$ cat config.mk
export PLATFORM = asap7
export DESIGN_NAME = traffic_sequencer
export DESIGN_NICKNAME = d
export VERILOG_FILES = /design/src/rtl/traffic_pkg.sv /design/src/rtl/sec_prescaler.sv /design/src/rtl/traffic_sequencer.sv
export SDC_FILE = /design/constraint.sdc
export NUM_CORES = 1
export LEC_CHECK = 0
export BUFFER_PORTS_ARGS = -buffer_cell BUFx2_ASAP7_75t_R
export CORE_MARGIN = 0.5
export CORE_UTILIZATION = 58
export CORNER = TC
export DETAILED_ROUTE_END_ITERATION = 16
export GPL_ROUTABILITY_DRIVEN = 1
export HOLD_SLACK_MARGIN = 5.0
export PLACE_DENSITY = 0.8
export SLEW_MARGIN = 10
export SYNTH_ARGS = -nofsm -noshare
export SYNTH_HDL_FRONTEND = slang
export SYNTH_SLANG_ARGS = --single-unit
$ cat constraint.sdc
# times in ps, capacitances in fF
create_clock -name clk -period 836 [get_ports clk]
set_clock_uncertainty 15 [all_clocks]
set_input_delay 83.6 -clock clk [delete_from_list [all_inputs] [get_ports clk]]
set_output_delay 83.6 -clock clk [all_outputs]
set_load 0.5 [all_outputs]
$ cat src/rtl/traffic_pkg.sv
// Shared types, lamp codes and small helpers for the traffic-light sequencer.
package traffic_pkg;

    typedef enum logic [1:0] {
        ST_FLASH   = 2'd0,
        ST_GREEN   = 2'd1,
        ST_AMBER   = 2'd2,
        ST_ALL_RED = 2'd3
    } tl_state_t;

    typedef enum logic [1:0] {
        MODE_FLASH = 2'b00,
        MODE_AUTO  = 2'b01,
        MODE_EXT   = 2'b10
    } tl_mode_t;

    // Per-approach lamp code, {red, amber, green}
    localparam logic [2:0] LAMP_RED = 3'b100;
    localparam logic [2:0] LAMP_AMB = 3'b010;
    localparam logic [2:0] LAMP_GRN = 3'b001;
    localparam logic [2:0] LAMP_OFF = 3'b000;

    // Raw mode pins to mode; the unused 11 code falls back to flashing amber.
    function automatic tl_mode_t decode_mode(input logic [1:0] m);
        case (m)
            2'b01:   return MODE_AUTO;
            2'b10:   return MODE_EXT;
            default: return MODE_FLASH;
        endcase
    endfunction

    // Lamp code for one approach given the sequencer state and ownership of the phase.
    function automatic logic [2:0] lamp_of(input tl_state_t st, input logic owner,
                                           input logic blink);
        case (st)
            ST_FLASH: return blink ? LAMP_AMB : LAMP_OFF;
            ST_GREEN: return owner ? LAMP_GRN : LAMP_RED;
            ST_AMBER: return owner ? LAMP_AMB : LAMP_RED;
            default:  return LAMP_RED;
        endcase
    endfunction

endpackage

$ cat src/rtl/sec_prescaler.sv
// One-second time base: free-running divider, one-cycle tick and a blink phase bit.
module sec_prescaler #(
    parameter int CLK_HZ = 27_000_000
) (
    input  logic clk,
    input  logic rst,
    output logic sec_tick,
    output logic blink
);
    localparam int CW = (CLK_HZ > 1) ? $clog2(CLK_HZ) : 1;

    logic [CW-1:0] cnt_q, cnt_d;
    logic          tick_q, blink_q;
    logic          wrap;

    assign wrap = (cnt_q == CW'(CLK_HZ - 1));

    // Divider next value: wraps to zero after CLK_HZ-1
    always_comb begin
        cnt_d = wrap ? '0 : cnt_q + 1'b1;
    end

    // Counter, registered tick (high for the cycle after the wrap) and blink toggle
    always_ff @(posedge clk) begin
        if (rst) begin
            cnt_q   <= '0;
            tick_q  <= 1'b0;
            blink_q <= 1'b1;
        end else begin
            cnt_q   <= cnt_d;
            tick_q  <= wrap;
            blink_q <= blink_q ^ wrap;
        end
    end

    assign sec_tick = tick_q;
    assign blink    = blink_q;

endmodule

$ cat src/rtl/traffic_sequencer.sv
// Self-timed N-approach traffic sequencer: green -> amber -> all-red cycle,
// externally requested phases and flashing-amber mode, with registered lamp bus.
module traffic_sequencer
    import traffic_pkg::*;
#(
    parameter  int N_APPR   = 4,
    parameter  int CLK_HZ   = 27_000_000,
    parameter  int AMBER_S  = 3,
    parameter  int ALLRED_S = 1,
    parameter  int TW       = 8,
    localparam int PW       = (N_APPR > 1) ? $clog2(N_APPR) : 1
) (
    input  logic                  clk,
    input  logic                  rst,
    input  logic [1:0]            mode,
    input  logic [TW-1:0]         green_len,
    input  logic                  ext_valid,
    input  logic [PW-1:0]         ext_phase,
    output logic [3*N_APPR-1:0]   semaforos,
    output logic [PW-1:0]         phase,
    output logic [1:0]            state_o,
    output logic                  sec_tick
);
    localparam int DW  = $clog2(((AMBER_S > ALLRED_S) ? AMBER_S : ALLRED_S) + 1);
    localparam int TMW = (TW > DW) ? TW : DW;
    localparam logic [TMW-1:0] AMBER_T  = TMW'(AMBER_S);
    localparam logic [TMW-1:0] ALLRED_T = TMW'(ALLRED_S);

    tl_state_t            state_q, state_d;
    logic [PW-1:0]        phase_q, phase_d;
    logic [TMW-1:0]       timer_q, timer_d;
    logic                 first_q, first_d;       // next green goes to approach 0
    logic                 pend_valid_q, pend_valid_d;
    logic [PW-1:0]        pend_phase_q, pend_phase_d;
    logic [3*N_APPR-1:0]  lamps_q, lamps_d;

    logic                 tick, blink;
    tl_mode_t             mode_s;
    logic                 expire, green_done;
    logic [TMW-1:0]       green_load;
    logic [PW-1:0]        phase_inc;

    sec_prescaler #(.CLK_HZ(CLK_HZ)) u_prescaler (
        .clk      (clk),
        .rst      (rst),
        .sec_tick (tick),
        .blink    (blink)
    );

    assign mode_s     = decode_mode(mode);
    assign expire     = tick && (timer_q == TMW'(1));
    // Green has served its dwell once the timer expires; it then sits at zero while held.
    assign green_done = (timer_q == '0) || expire;
    assign green_load = (green_len == '0) ? TMW'(1) : TMW'(green_len);
    assign phase_inc  = (phase_q == PW'(N_APPR - 1)) ? '0 : phase_q + 1'b1;

    // Next-state decision for the phase FSM and dwell timer
    always_comb begin
        state_d = state_q;
        phase_d = phase_q;
        timer_d = timer_q;
        first_d = first_q;
        if (tick && (timer_q != '0)) begin
            timer_d = timer_q - 1'b1;
        end
        case (state_q)
            ST_FLASH: begin
                if (mode_s != MODE_FLASH) begin
                    state_d = ST_ALL_RED;
                    timer_d = ALLRED_T;
                    phase_d = '0;
                    first_d = 1'b1;
                end
            end
            ST_GREEN: begin
                if (mode_s == MODE_FLASH) begin
                    state_d = ST_AMBER;
                    timer_d = AMBER_T;
                end else if (green_done && ((mode_s == MODE_AUTO) ||
                             (pend_valid_q && (pend_phase_q != phase_q)))) begin
                    state_d = ST_AMBER;
                    timer_d = AMBER_T;
                end
            end
            ST_AMBER: begin
                if (expire) begin
                    if (mode_s == MODE_FLASH) begin
                        state_d = ST_FLASH;
                    end else begin
                        state_d = ST_ALL_RED;
                        timer_d = ALLRED_T;
                    end
                end
            end
            default: begin
                if (mode_s == MODE_FLASH) begin
                    state_d = ST_FLASH;
                end else if (expire) begin
                    state_d = ST_GREEN;
                    timer_d = green_load;
                    first_d = 1'b0;
                    if ((mode_s == MODE_EXT) && pend_valid_q) begin
                        phase_d = pend_phase_q;
                    end else if (first_q) begin
                        phase_d = '0;
                    end else begin
                        phase_d = phase_inc;
                    end
                end
            end
        endcase
    end

    // Pending external target: latest in-range request wins; served or same-phase requests drop
    always_comb begin
        pend_valid_d = pend_valid_q;
        pend_phase_d = pend_phase_q;
        if ((state_q == ST_GREEN) && pend_valid_q && (pend_phase_q == phase_q)) begin
            pend_valid_d = 1'b0;
        end
        if (ext_valid && (int'(ext_phase) < N_APPR) &&
            !((state_q == ST_GREEN) && (ext_phase == phase_q))) begin
            pend_valid_d = 1'b1;
            pend_phase_d = ext_phase;
        end
    end

    // Lamp encoder from the current registered state; the lamp register lags state by one edge
    always_comb begin
        lamps_d = '0;
        for (int k = 0; k < N_APPR; k++) begin
            lamps_d[3*k +: 3] = lamp_of(state_q, phase_q == PW'(k), blink);
        end
    end

    // All sequencer state and the registered lamp bus
    always_ff @(posedge clk) begin
        if (rst) begin
            state_q      <= ST_FLASH;
            phase_q      <= '0;
            timer_q      <= '0;
            first_q      <= 1'b1;
            pend_valid_q <= 1'b0;
            pend_phase_q <= '0;
            lamps_q      <= {N_APPR{LAMP_AMB}};
        end else begin
            state_q      <= state_d;
            phase_q      <= phase_d;
            timer_q      <= timer_d;
            first_q      <= first_d;
            pend_valid_q <= pend_valid_d;
            pend_phase_q <= pend_phase_d;
            lamps_q      <= lamps_d;
        end
    end

    assign semaforos = lamps_q;
    assign phase     = phase_q;
    assign state_o   = state_q;
    assign sec_tick  = tick;

endmodule

$ cat asap7_excerpts/config.mk
# Excerpt of asap7/config.mk
# The design's config.mk overrides what is set with ?=.
export DONT_USE_CELLS          = *x1p*_ASAP7* *xp*_ASAP7*
export DONT_USE_CELLS          += SDF* ICG*
export IO_PLACER_H             ?= M4
export IO_PLACER_V             ?= M5
export PLACE_DENSITY ?= 0.60
export MIN_ROUTING_LAYER       ?= M2
export MIN_CLK_ROUTING_LAYER   ?= M4
export MAX_ROUTING_LAYER       ?= M7
$ cat asap7_excerpts/tech.lef
# Excerpt of asap7/lef/asap7_tech_1x_201209.lef
LAYER M2
  TYPE ROUTING ;
  DIRECTION HORIZONTAL ;
  WIDTH 0.018 ;
  PITCH 0.045 0.036 ;
END M2
LAYER M3
  TYPE ROUTING ;
  DIRECTION VERTICAL ;
  PITCH 0.036 ;
  WIDTH 0.018 ;
END M3
LAYER M4
  TYPE ROUTING ;
  DIRECTION HORIZONTAL ;
  PITCH 0.048 ;
  WIDTH 0.024 ;
END M4
LAYER M5
  TYPE ROUTING ;
  DIRECTION VERTICAL ;
  PITCH 0.048 ;
  WIDTH 0.024 ;
END M5
LAYER M6
  TYPE ROUTING ;
  DIRECTION HORIZONTAL ;
  PITCH 0.064 ;
  WIDTH 0.032 ;
END M6
LAYER M7
  TYPE ROUTING ;
  DIRECTION VERTICAL ;
  PITCH 0.064 ;
  WIDTH 0.032 ;
  TYPE ROUTING ;
  DIRECTION VERTICAL ;
END M7
# Excerpt of asap7/lef/asap7sc7p5t_28_R_1x_220121a.lef
SITE asap7sc7p5t
  CLASS CORE ;
  SIZE 0.054 BY 0.270 ;
END asap7sc7p5t
$ cat asap7_excerpts/setRC.tcl
# Excerpt of asap7/setRC.tcl
# Resistance in kohm and capacitance in fF, per um of wire. Final timing uses extracted values instead.
set_layer_rc -layer M2 -resistance 4.62311E-02 -capacitance 1.84542E-01
set_layer_rc -layer M3 -resistance 3.63251E-02 -capacitance 1.53955E-01
set_layer_rc -layer M4 -resistance 2.03083E-02 -capacitance 1.89434E-01
set_layer_rc -layer M5 -resistance 1.93005E-02 -capacitance 1.71593E-01
set_layer_rc -layer M6 -resistance 1.18619E-02 -capacitance 1.76146E-01
set_layer_rc -layer M7 -resistance 1.25311E-02 -capacitance 1.47030E-01
set_wire_rc -signal -resistance 3.23151E-02 -capacitance 1.73323E-01
set_wire_rc -clock -resistance 5.13971E-02 -capacitance 1.44549E-01
$ cat asap7_excerpts/cells.lib
/* Excerpt of the cell library that the flow read, with its values unchanged. Cells: for some kinds
   of gate, the type with the most instances after synthesis of the first run. Some cells of the
   worst setup path after synthesis of the first run are included. Delay tables are given for some
   arcs of that path, cut to the rows and columns near its slews and loads. The other tables are
   samples, cut to their first index points. Units and nominal conditions, the same in each file,
   are given once. Other cells, attributes and tables are omitted. */
/* asap7/lib/NLDM/asap7sc7p5t_INVBUF_RVT_TT_nldm_220122.lib.gz */
library (asap7sc7p5t_INVBUF_RVT_TT_nldm_211120) {
  delay_model : table_lookup;
  capacitive_load_unit (1,ff);
  leakage_power_unit : "1pW";
  time_unit : "1ps";
  voltage_unit : "1V";
  nom_temperature : 25;
  nom_voltage : 0.7;
  operating_conditions (PVT_0P7V_25C) {
    process : 1;
    temperature : 25;
    voltage : 0.7;
  }
  lu_table_template (delay_template_7x7_x1) {
    variable_1 : input_net_transition;
    variable_2 : total_output_net_capacitance;
  }
  cell (BUFx6f_ASAP7_75t_R) {
    area : 0.1458;
    pin (Y) {
      direction : output;
      function : "A";
      timing () {
        related_pin : "A";
        timing_sense : positive_unate;
        timing_type : combinational;
        cell_fall (delay_template_7x7_x1) {
          index_1 ("20, 40");
          index_2 ("2.88, 5.76, 11.52, 23.04");
          values ( \
            "21.2604, 23.4789, 27.2467, 33.9522", \
            "27.2737, 29.6023, 33.501, 40.2615" \
          );
        }
      }
    }
    pin (A) {
      direction : input;
      capacitance : 1.20287;
      rise_capacitance : 1.20169;
      fall_capacitance : 1.20287;
    }
  }
  cell (INVx1_ASAP7_75t_R) {
    area : 0.04374;
    leakage_power () {
      value : 51.1588;
    }
    pin (Y) {
      direction : output;
      function : "!A";
    }
    pin (A) {
      direction : input;
      capacitance : 0.619928;
      rise_capacitance : 0.619928;
      fall_capacitance : 0.619647;
    }
  }
}
/* asap7/lib/NLDM/asap7sc7p5t_SEQ_RVT_TT_nldm_220123.lib */
library (asap7sc7p5t_SEQ_RVT_TT_nldm_220123) {
  lu_table_template (delay_template_7x7) {
    variable_1 : input_net_transition;
    variable_2 : total_output_net_capacitance;
  }
  power_lut_template (passive_power_template_7x1) {
    variable_1 : input_transition_time;
  }
  cell (DFFHQNx1_ASAP7_75t_R) {
    area : 0.2916;
    leakage_power () {
      value : 229.737;
    }
    pin (QN) {
      direction : output;
      function : "IQN";
      timing () {
        related_pin : "CLK";
        timing_sense : non_unate;
        timing_type : rising_edge;
        cell_fall (delay_template_7x7) {
          index_1 ("5, 10, 20");
          index_2 ("2.88, 5.76");
          values ( \
            "58.9449, 71.3712", \
            "60.6831, 73.1098", \
            "63.9543, 76.3841" \
          );
        }
      }
    }
    pin (CLK) {
      direction : input;
      capacitance : 0.474736;
      rise_capacitance : 0.474467;
      fall_capacitance : 0.474736;
      internal_power () {
        when : "(!D * !QN)";
        fall_power (passive_power_template_7x1) {
          index_1 ("5, 10, 20");
          values ( \
            "0.573837, 0.570405, 0.564506" \
          );
        }
      }
    }
    pin (D) {
      direction : input;
      capacitance : 0.558822;
      rise_capacitance : 0.558822;
      fall_capacitance : 0.555706;
    }
    ff (IQN,IQNN) {
      clocked_on : "CLK";
      next_state : "!D";
    }
  }
}
/* asap7/lib/NLDM/asap7sc7p5t_SIMPLE_RVT_TT_nldm_211120.lib.gz */
library (asap7sc7p5t_SIMPLE_RVT_TT_nldm_211120) {
  lu_table_template (delay_template_7x7_x1) {
    variable_1 : input_net_transition;
    variable_2 : total_output_net_capacitance;
  }
  cell (AND3x1_ASAP7_75t_R) {
    area : 0.08748;
    leakage_power () {
      value : 100.76;
    }
    pin (Y) {
      direction : output;
      function : "(A * B * C)";
    }
    pin (A) {
      direction : input;
      capacitance : 0.589755;
      rise_capacitance : 0.589102;
      fall_capacitance : 0.589755;
    }
    pin (B) {
      direction : input;
      capacitance : 0.553015;
      rise_capacitance : 0.553015;
      fall_capacitance : 0.541101;
    }
    pin (C) {
      direction : input;
      capacitance : 0.55229;
      rise_capacitance : 0.55229;
      fall_capacitance : 0.539277;
    }
  }
  cell (AND3x2_ASAP7_75t_R) {
    area : 0.10206;
    pin (Y) {
      direction : output;
      function : "(A * B * C)";
      timing () {
        related_pin : "C";
        timing_sense : positive_unate;
        timing_type : combinational;
        cell_rise (delay_template_7x7_x1) {
          index_1 ("10, 20");
          index_2 ("1.44, 2.88");
          values ( \
            "29.4697, 33.7003", \
            "31.2282, 35.4503" \
          );
        }
      }
    }
    pin (A) {
      direction : input;
      capacitance : 0.590458;
      rise_capacitance : 0.589166;
      fall_capacitance : 0.590458;
    }
    pin (B) {
      direction : input;
      capacitance : 0.550805;
      rise_capacitance : 0.550805;
      fall_capacitance : 0.539369;
    }
    pin (C) {
      direction : input;
      capacitance : 0.584114;
      rise_capacitance : 0.584114;
      fall_capacitance : 0.571866;
    }
  }
  cell (NAND2x1_ASAP7_75t_R) {
    area : 0.08748;
    leakage_power () {
      value : 91.2355;
    }
    pin (Y) {
      direction : output;
      function : "(!A) + (!B)";
      timing () {
        related_pin : "B";
        timing_sense : negative_unate;
        timing_type : combinational;
        cell_rise (delay_template_7x7_x1) {
          index_1 ("20, 40");
          index_2 ("0.72, 1.44");
          values ( \
            "13.3084, 16.7799", \
            "17.7759, 22.5123" \
          );
        }
      }
    }
    pin (A) {
      direction : input;
      capacitance : 0.990183;
      rise_capacitance : 0.990183;
      fall_capacitance : 0.953971;
    }
    pin (B) {
      direction : input;
      capacitance : 0.990331;
      rise_capacitance : 0.988843;
      fall_capacitance : 0.990331;
    }
  }
  cell (OR5x1_ASAP7_75t_R) {
    area : 0.11664;
    pin (Y) {
      direction : output;
      function : "(A) + (B) + (C) + (D) + (E)";
      timing () {
        related_pin : "A";
        timing_sense : positive_unate;
        timing_type : combinational;
        cell_fall (delay_template_7x7_x1) {
          index_1 ("20, 40, 80");
          index_2 ("2.88, 5.76, 11.52");
          values ( \
            "51.4692, 63.3391, 83.8925", \
            "56.6735, 68.7139, 89.2753", \
            "66.1094, 78.1715, 98.5103" \
          );
        }
      }
    }
    pin (A) {
      direction : input;
      capacitance : 0.516661;
      rise_capacitance : 0.516661;
      fall_capacitance : 0.515297;
    }
    pin (B) {
      direction : input;
      capacitance : 0.469667;
      rise_capacitance : 0.458156;
      fall_capacitance : 0.469667;
    }
    pin (C) {
      direction : input;
      capacitance : 0.468006;
      rise_capacitance : 0.456165;
      fall_capacitance : 0.468006;
    }
    pin (D) {
      direction : input;
      capacitance : 0.468636;
      rise_capacitance : 0.457041;
      fall_capacitance : 0.468636;
    }
    pin (E) {
      direction : input;
      capacitance : 0.505944;
      rise_capacitance : 0.493509;
      fall_capacitance : 0.505944;
    }
  }
}
The excerpt's cells in the synthesized netlist of the first run
{ "synth_cell_usage": {"columns": ["cell", "count", "total_area_um2"], "rows": [
  ["DFFHQNx1", 55, 16.038],
  ["INVx1", 28, 1.225],
  ["AND3x1", 25, 2.187],
  ["NAND2x1", 25, 2.187],
  ["BUFx6f", 2, 0.292],
  ["OR5x1", 2, 0.233],
  ["AND3x2", 1, 0.102],
  ["other types (25)", 149, 16.169],
  ["all cells", 287, 38.433]
]} }

Slew, load and delay along the worst setup path after synthesis of the first run
Ideal clock, no wire load.
{ "synth_path_start": {"path_kind": "reg-to-reg", "launch_clk_at_ps": 0.0} }
{ "synth_path_arcs": {"columns": ["cell", "arc", "edge_in_out", "in_slew_ps", "load_cap_fF", "arc_delay_ps", "t_out_ps"], "rows": [
  ["DFFHQNx1", "CLK -> QN", "rise -> fall", 0.0, 3.71, 60.8, 60.8],
  ["OR5x1", "A -> Y", "fall -> fall", 40.2, 4.21, 62.3, 123.1],
  ["OR4x1", "C -> Y", "fall -> fall", 40.2, 2.89, 53.6, 176.7],
  ["BUFx6f", "A -> Y", "fall -> fall", 28.9, 6.28, 26.6, 203.2],
  ["OR4x1", "D -> Y", "fall -> fall", 12.4, 1.53, 42.6, 245.9],
  ["NAND2x1", "B -> Y", "fall -> rise", 20.1, 0.58, 12.7, 258.5],
  ["AND3x2", "C -> Y", "rise -> rise", 16.0, 0.56, 27.9, 286.5]
]} }
{ "synth_capture": {"t_arrival_ps": 286.5, "t_required_ps": 800.9, "setup_slack_ps": 514.4} }

==> flow_summary.yaml, run 1 <==
power:
  finalPower_mw: 0.150
  switchingPower_mw: 0.0382
  power_density_nw_per_um2: 3540
  sequentialPowerShare_pct: 56.7
  swShare_pct: 25.4
  vdd_drop_max_v: 0.00103
  p_int_mw: 0.112
  leakagePower_nw: 37.8
  p_clk_share_pct: 28.5
  combPwrFrac_pct: 14.8
timing:
  max_freq_mhz: 2740
  setup-violations-final: 0
  period_share_pct: 43.7
  tns_ps: 0
  worst_pin_slew_ps: 150
  rsz0062_at_grt: "false"
  finalCriticalPeriod_ps: 365
  slew_headroom_pct: 53.3
  finalHoldViolations: 0
  maxSlewViolCount: 0
  hold_ws_ps: 26.0
detailed_routing:
  detail-route-antenna-nets: 0
  avgViaCountPerCell: 6.58
  drtIter0Drc: 63
  drt_first_pass_iters: 3
  drc: 0
  vias: 2467
  finalWirelength_microns: 545
  wire_per_inst_microns: 1.45
grt:
  grt_pass1_vias: 2299
  grt_overflow: 0
  track_usage_pct: 8.33
  grt_pass1_wl_microns: 943
  grt_max_degree: 21
yosys:
  synth.distinct_cells: 32
  ys_seq_elements: 55
  synthAdderAreaFrac_pct: 1.71
  synth-xor-area-share_pct: 7.51
  yosysTopAreaCell: "DFFHQNx1"
  ys_async_sr_fraction_pct: 0
  synthSimpleGateAreaFrac_pct: 29.9
  seq_area_frac_synth_pct: 41.7
  synth_compound_area_share_pct: 13.7
  avgSynthCellArea_sq_um: 0.134
  yosys.cell_count.top_type: "DFFHQNx1"
  synth_comb_area_leader: "simple AND/OR/NAND/NOR gates"
  synth_area_sq_um: 38.4
  synth_top_cell_area_share_pct: 41.7
  yosys_warnings: 1
  yosys-top-cells-count: "DFFHQNx1, INVx1, AND3x1, NAND2x1, AND2x2"
  ys.flop_type: "DFFHQNx1"
  synth_nets: 302
  synth_area_leaders: "DFFHQNx1, AND3x1, NAND2x1, XNOR2x2, AND2x2"
  netlist_instances: 287
floorplanning:
  die-area_sq_um: 83.5
  die_w_microns: 9.14
  coreArea_sq_um: 65.6
  ios: 32
  die_h_microns: 9.14
  num_rows: 30
  start_util_pct: 58.6
placed_design:
  port_buffers: 31
  dp_hpwl_microns: 399
  place.gp.congestion: 0.528
clock_tree:
  clock_path_buffers: 2
  worstSkewPairLatency_ps: 60
  ctsResizeCount: 0
  htreeDepth: 2
  cts_buffers: 5
  cts.clk_slew.worst_paths_ps: 49
  postCtsSetupRepairBufs: 0
  postCtsHoldBufs: 0
  clock-sinks: 55
  clock-root-buffer: "BUFx2"
  cts_tree: "done"
job:
  cap_violations: 0
worst_setup_path:
  cp_common_cell: "OR4x1"
  crit_arrival_ps: 398
  cp-start-kind: "flip-flop"
  crit_buf_inv: 0
  path_cells: "OR5x1 > OR4x1 > OR4x1 > XOR2x2 > AND2x2"
  required_ps: 869
  slowest_stage: "OR4x1"
  end_kind: "flip-flop"
  crit_type: "reg2reg"
  critPathMaxStageDelay_ps: 78
  critPathMaxFanout: 13
  crit_family: "simple AND/OR/NAND/NOR gates"
finish:
  fill_cells: 345
  diodes: 0
  final_util_pct: 64.7
  syn2layout_area_growth_pct: 10.4
  finalNetCount: 330
  final_layout_size_suffix_gt1_share_pct: 33.3
outcome:
  outcome: "finished clean"
worst_hold_path:
  hold_class: "in2reg"
worst reg2reg max path: cells and delay by family (launching register included):
kind / cells / stage delay, ps
XOR/XNOR: 1 / 38
AND/OR/NAND/NOR: 4 / 223
flip-flops: 1 / 78
flip-flops by register name (all words and copies together) (netlist names):
signal	count
u_prescaler.cnt_q	25
u_prescaler.blink	1
timer_q	8
phase	2
pend_valid_q	1
state_o	2
u_prescaler.sec_tick	1
semaforos	12
pend_phase_q	2
first_q	1
layout make-up:
cell class              count  area, sq um  area share [%]
clock buffers               6        0.802            1.89
multi-input cells         194         20.3            47.8
well taps                  60         1.75            4.12
clock inverters             1       0.0729           0.172
inverters                  28         1.22            2.89
repair buffers             31         2.26            5.32
flip-flops and latches     55         16.0            37.8
power groups by stage:
stage	clock [mW]	combinational [mW]	sequential, mW
6_report	0.0428	0.0222	0.0853
5_1_grt	0.0450	0.0233	0.0856
4_1_cts	0.0434	0.0223	0.0852
3_5_place_dp	0	0.0222	0.0889
3_3_place_gp	0	0.0221	0.0888
2_1_floorplan	0	0.0190	0.0874
final timing paths:
check	startpoint	endpoint	slack (ps)	cells past startpoint
worst min-delay path	green_len[7]	timer_q[7]	26	2
worst min register to register	u_prescaler.cnt_q[17]	u_prescaler.cnt_q[17]	49	2
worst max-delay path	u_prescaler.cnt_q[0]	u_prescaler.cnt_q[21]	471	5
worst max register to register	u_prescaler.cnt_q[0]	u_prescaler.cnt_q[21]	471	5
logic make-up after synthesis:
family | Yosys count
fa+ha+maj | 5
buf+inv | 38
flops | 55
compound gates | 46
xor+xnor | 18
simple gates | 125
metrics by stage:
step	std cells	area [sq um]	setup WS, ps
floorplan	287	38.4	514
global placement	368	41.6	486
detailed placement	368	41.6	482
CTS	375	42.4	472
global route	375	42.4	462
finish	375	42.4	471
routing by layer:
| layer | share of wire (%) | wire length, microns | GRT usage, % |
|---|---|---|---|
| M7 | 0 | 0 | 0 |
| M6 | 0 | 0 | 0 |
| M5 | 2.2 | 12 | 2.15 |
| M4 | 6.2 | 34 | 2.21 |
| M3 | 49 | 266 | 16.4 |
| M2 | 43 | 232 | 19.7 |
cell usage in the layout (no fill, tap or decap), types with 2 or more instances in the layout:
cell type  synthesis  layout
INVx1             28      28
AND2x2            18      18
OR2x2              7       7
NAND2x1           25      25
OAI21x1           11      11
AO221x1            3       3
AOI21x1            4       4
DFFHQNx1          55      55
AO21x1             8       8
OA211x2            6       6
BUFx2              8      36
AND3x1            25      25
OR4x1             11      11
OA21x2             9       9
AND4x1             3       3
AO32x1             2       2
XOR2x2             6       6
XNOR2x2           12      12
OR5x1              2       2
MAJx2              5       5
OR3x1             17      17
NOR2x1            11      11
(Power assumes the default switching activity.)
==> inputs of run 2 (changes only) <==
--- a/config.mk
+++ b/config.mk
@@ -5,14 +5,15 @@
 export SDC_FILE = /design/constraint.sdc
 export NUM_CORES = 1
 export LEC_CHECK = 0
+export ABC_AREA = 1
 export BUFFER_PORTS_ARGS = -buffer_cell BUFx2_ASAP7_75t_R
 export CORE_MARGIN = 0.5
-export CORE_UTILIZATION = 58
+export CORE_UTILIZATION = 54
 export CORNER = TC
 export DETAILED_ROUTE_END_ITERATION = 16
 export GPL_ROUTABILITY_DRIVEN = 1
 export HOLD_SLACK_MARGIN = 5.0
-export PLACE_DENSITY = 0.8
+export PLACE_DENSITY = 0.78
 export SLEW_MARGIN = 10
 export SYNTH_ARGS = -nofsm -noshare
 export SYNTH_HDL_FRONTEND = slang
==> constraint.sdc (replaced) <==
# times in ps, capacitances in fF
create_clock -name clk -period 330 [get_ports clk]
set_clock_uncertainty 15 [all_clocks]
set_input_delay 33 -clock clk [delete_from_list [all_inputs] [get_ports clk]]
set_output_delay 33 -clock clk [all_outputs]
set_load 0.5 [all_outputs]
==> run 2 against run 1 <==
  * Synthesized cell count increased by 25%
  * Clock power increased to 2.8 times the previous value
  * Sequential cell count unchanged
  * Non-clock buffer count increased by 29
  * Critical endpoint is now u_prescaler.cnt_q[19]
  * Largest power group unchanged
==> flow_summary.yaml, run 2 <==
outcome:
  outcome: "finished clean"
finish:
  syn2layout_area_growth_pct: 16.3
  finalNetCount: 436
  final_cell_area_sq_um: 50.5
  final_layout_size_suffix_gt1_share_pct: 26.1
  final_util_pct: 63.7
  largest_register_ffs: 25
  fill_cells: 409
  final_common_cell: "INVx1"
  register_area_sq_um: 16.0
  diodes: 0
  mostFrequentLayoutCells: "INVx1, BUFx2, DFFHQNx1"
  multi_input_area_sq_um: 23.8
  top_register: "u_prescaler.cnt_q"
timing:
  finalCriticalPeriod_ps: 314
  finalHoldViolations: 0
  tns_ps: 0
  slew_headroom_pct: 74.1
  maxSlewViolCount: 0
  max_freq_mhz: 3180
  worst_pin_slew_ps: 83.0
  setup-violations-final: 0
  rsz0062_at_grt: "false"
  layout_setup_ws_ps: 16.0
  period_share_pct: 95.2
detailed_routing:
  drtIter0Drc: 63
  drc: 0
  vias: 2930
  wire_per_inst_microns: 1.41
  drt_first_pass_iters: 2
  finalWirelength_microns: 687
  avgViaCountPerCell: 6.00
  detail-route-antenna-nets: 0
grt:
  grtUsagem2_pct: 19.8
  grt.busiest_layer: "M3"
  grt_pass1_vias: 2896
  grt_max_degree: 19
  grtUsagem3_pct: 20.2
  m4_usage_pct: 2.14
  grt_overflow: 0
  track_usage_pct: 9.23
  grt_pass1_wl_microns: 1200
clock_tree:
  cts_buffers: 5
  cts.clk_slew.worst_paths_ps: 56
  clock_path_buffers: 2
  cts_tree: "done"
  clock-root-buffer: "BUFx2"
  clock-sinks: 55
  htreeDepth: 2
  worstSkewPairLatency_ps: 63
floorplanning:
  num_rows: 33
  ios: 32
  start_util_pct: 54.7
  coreArea_sq_um: 79.4
  die_w_microns: 9.97
  die-area_sq_um: 99.4
  die_h_microns: 9.97
placed_design:
  dp_hpwl_microns: 512
  placed_area_sq_um: 47.5
  place.gp.congestion: 0.540
  port_buffers: 31
  pre_cts_ws_ps: 23.8
worst_setup_path:
  crit_arrival_ps: 347
  cp-start-kind: "flip-flop"
  critPathMaxFanout: 15
  crit_type: "reg2reg"
  end_kind: "flip-flop"
  required_ps: 363
yosys:
  netlist_instances: 360
  ys_async_sr_fraction_pct: 0
  synth.distinct_cells: 27
  avgSynthCellArea_sq_um: 0.121
  ys_seq_elements: 55
  ys.flop_type: "DFFHQNx1"
  yosys_warnings: 1
  synth_nets: 375
  seq_area_frac_synth_pct: 36.9
  synth_top_cell_area_share_pct: 36.9
  yosys.cell_count.top_type: "INVx1"
  synth_area_leaders: "DFFHQNx1, NAND2x1, AOI21x1, NOR2x1, INVx1"
  synth_area_sq_um: 43.4
  yosysTopAreaCell: "DFFHQNx1"
  yosys-top-cells-count: "INVx1, DFFHQNx1, NAND2x1, NOR2x1, AOI21x1"
power:
  vdd_drop_max_v: 0.00303
  leakagePower_nw: 42.2
  finalPower_mw: 0.436
  power_density_nw_per_um2: 8630
job:
  cap_violations: 0
worst_hold_path:
  hold_class: "in2reg"
-- run 2: cell count changes after synthesis, sizes merged, moves of 6 or more --
cell | previous run | this run
INV | 28 | 70
NAND2 | 25 | 57
NOR2 | 11 | 37
AOI21 | 4 | 26
OR4 | 12 | 1
AND2 | 19 | 10
OR2 | 7 | 0
XNOR2 | 12 | 5
NAND3 | 1 | 7
-- run 2: cell type report --
type                            instances  area share, %
Multi-Input combinational cell        229           47.1
Sequential cell                        55           31.7
Timing Repair Buffer                   60           8.89
Inverter                               70           6.15
Tap cell                               66           3.81
Clock buffer                            6           1.59
Clock inverter                          2          0.779
-- run 2: final timing paths --
path / from / to / slack [ps] / depth (start not counted)
setup reg to reg: u_prescaler.cnt_q[2] / u_prescaler.cnt_q[19] / 16 / 8
setup / recovery: u_prescaler.cnt_q[2] / u_prescaler.cnt_q[19] / 16 / 8
hold reg to reg: u_prescaler.cnt_q[12] / u_prescaler.cnt_q[12] / 36 / 1
hold / removal: green_len[5] / timer_q[5] / 5 / 5
-- run 2: report_power, final --
group	total (mW)	internal, mW	switching (mW)
clock	0.118	0.0494	0.0686
sequential	0.221	0.213	0.00777
combinational	0.0974	0.0427	0.0547
-- run 2: per-stage QoR --
stage               hold WS [ps]  instances
floorplan                   28.2        360
global placement            37.6        455
detailed placement          38.3        455
CTS                         5.06        488
global route                5.01        488
finish                      5.14        488
-- run 2: what timing repair did --
action                                  in CTS  in global routing
gates resized for setup                      0                  0
endpoints found under the setup margin       0                  0
hold buffers                                25                  0
endpoints found under the hold margin       19                  0
setup buffers                                0                  0
-- run 2: critical path, cell delays in order, from the launching register on --
cell and delay, ps:
DFFHQNx1 78, NOR2x2 27, NAND3x2 24, NOR2x2 19, AND2x2 30, AOI21x1 33, BUFx6f 38, OAI21x1 17
AOI21x1 14
-- run 2: kinds of logic (layout without fill, tap and decap cells) --
| family | count (synthesis) | after routing | share of synthesized area (%) |
|---|---|---|---|
| AOI/OAI and AO/OA | 63 | 63 | 16.3 |
| DFF | 55 | 55 | 36.9 |
| buffers and inverters | 76 | 138 | 8.36 |
| and+or+nand+nor | 156 | 156 | 34.7 |
| xor gates and xnor gates | 10 | 10 | 3.69 |
-- run 2: per-layer routing --
| layer | wire, microns | part of all wire [%] |
|---|---|---|
| M2 | 274 | 40 |
| M3 | 353 | 51 |
| M4 | 38 | 5.5 |
| M5 | 20 | 2.9 |
| M6 | 0 | 0 |
| M7 | 0 | 0 |
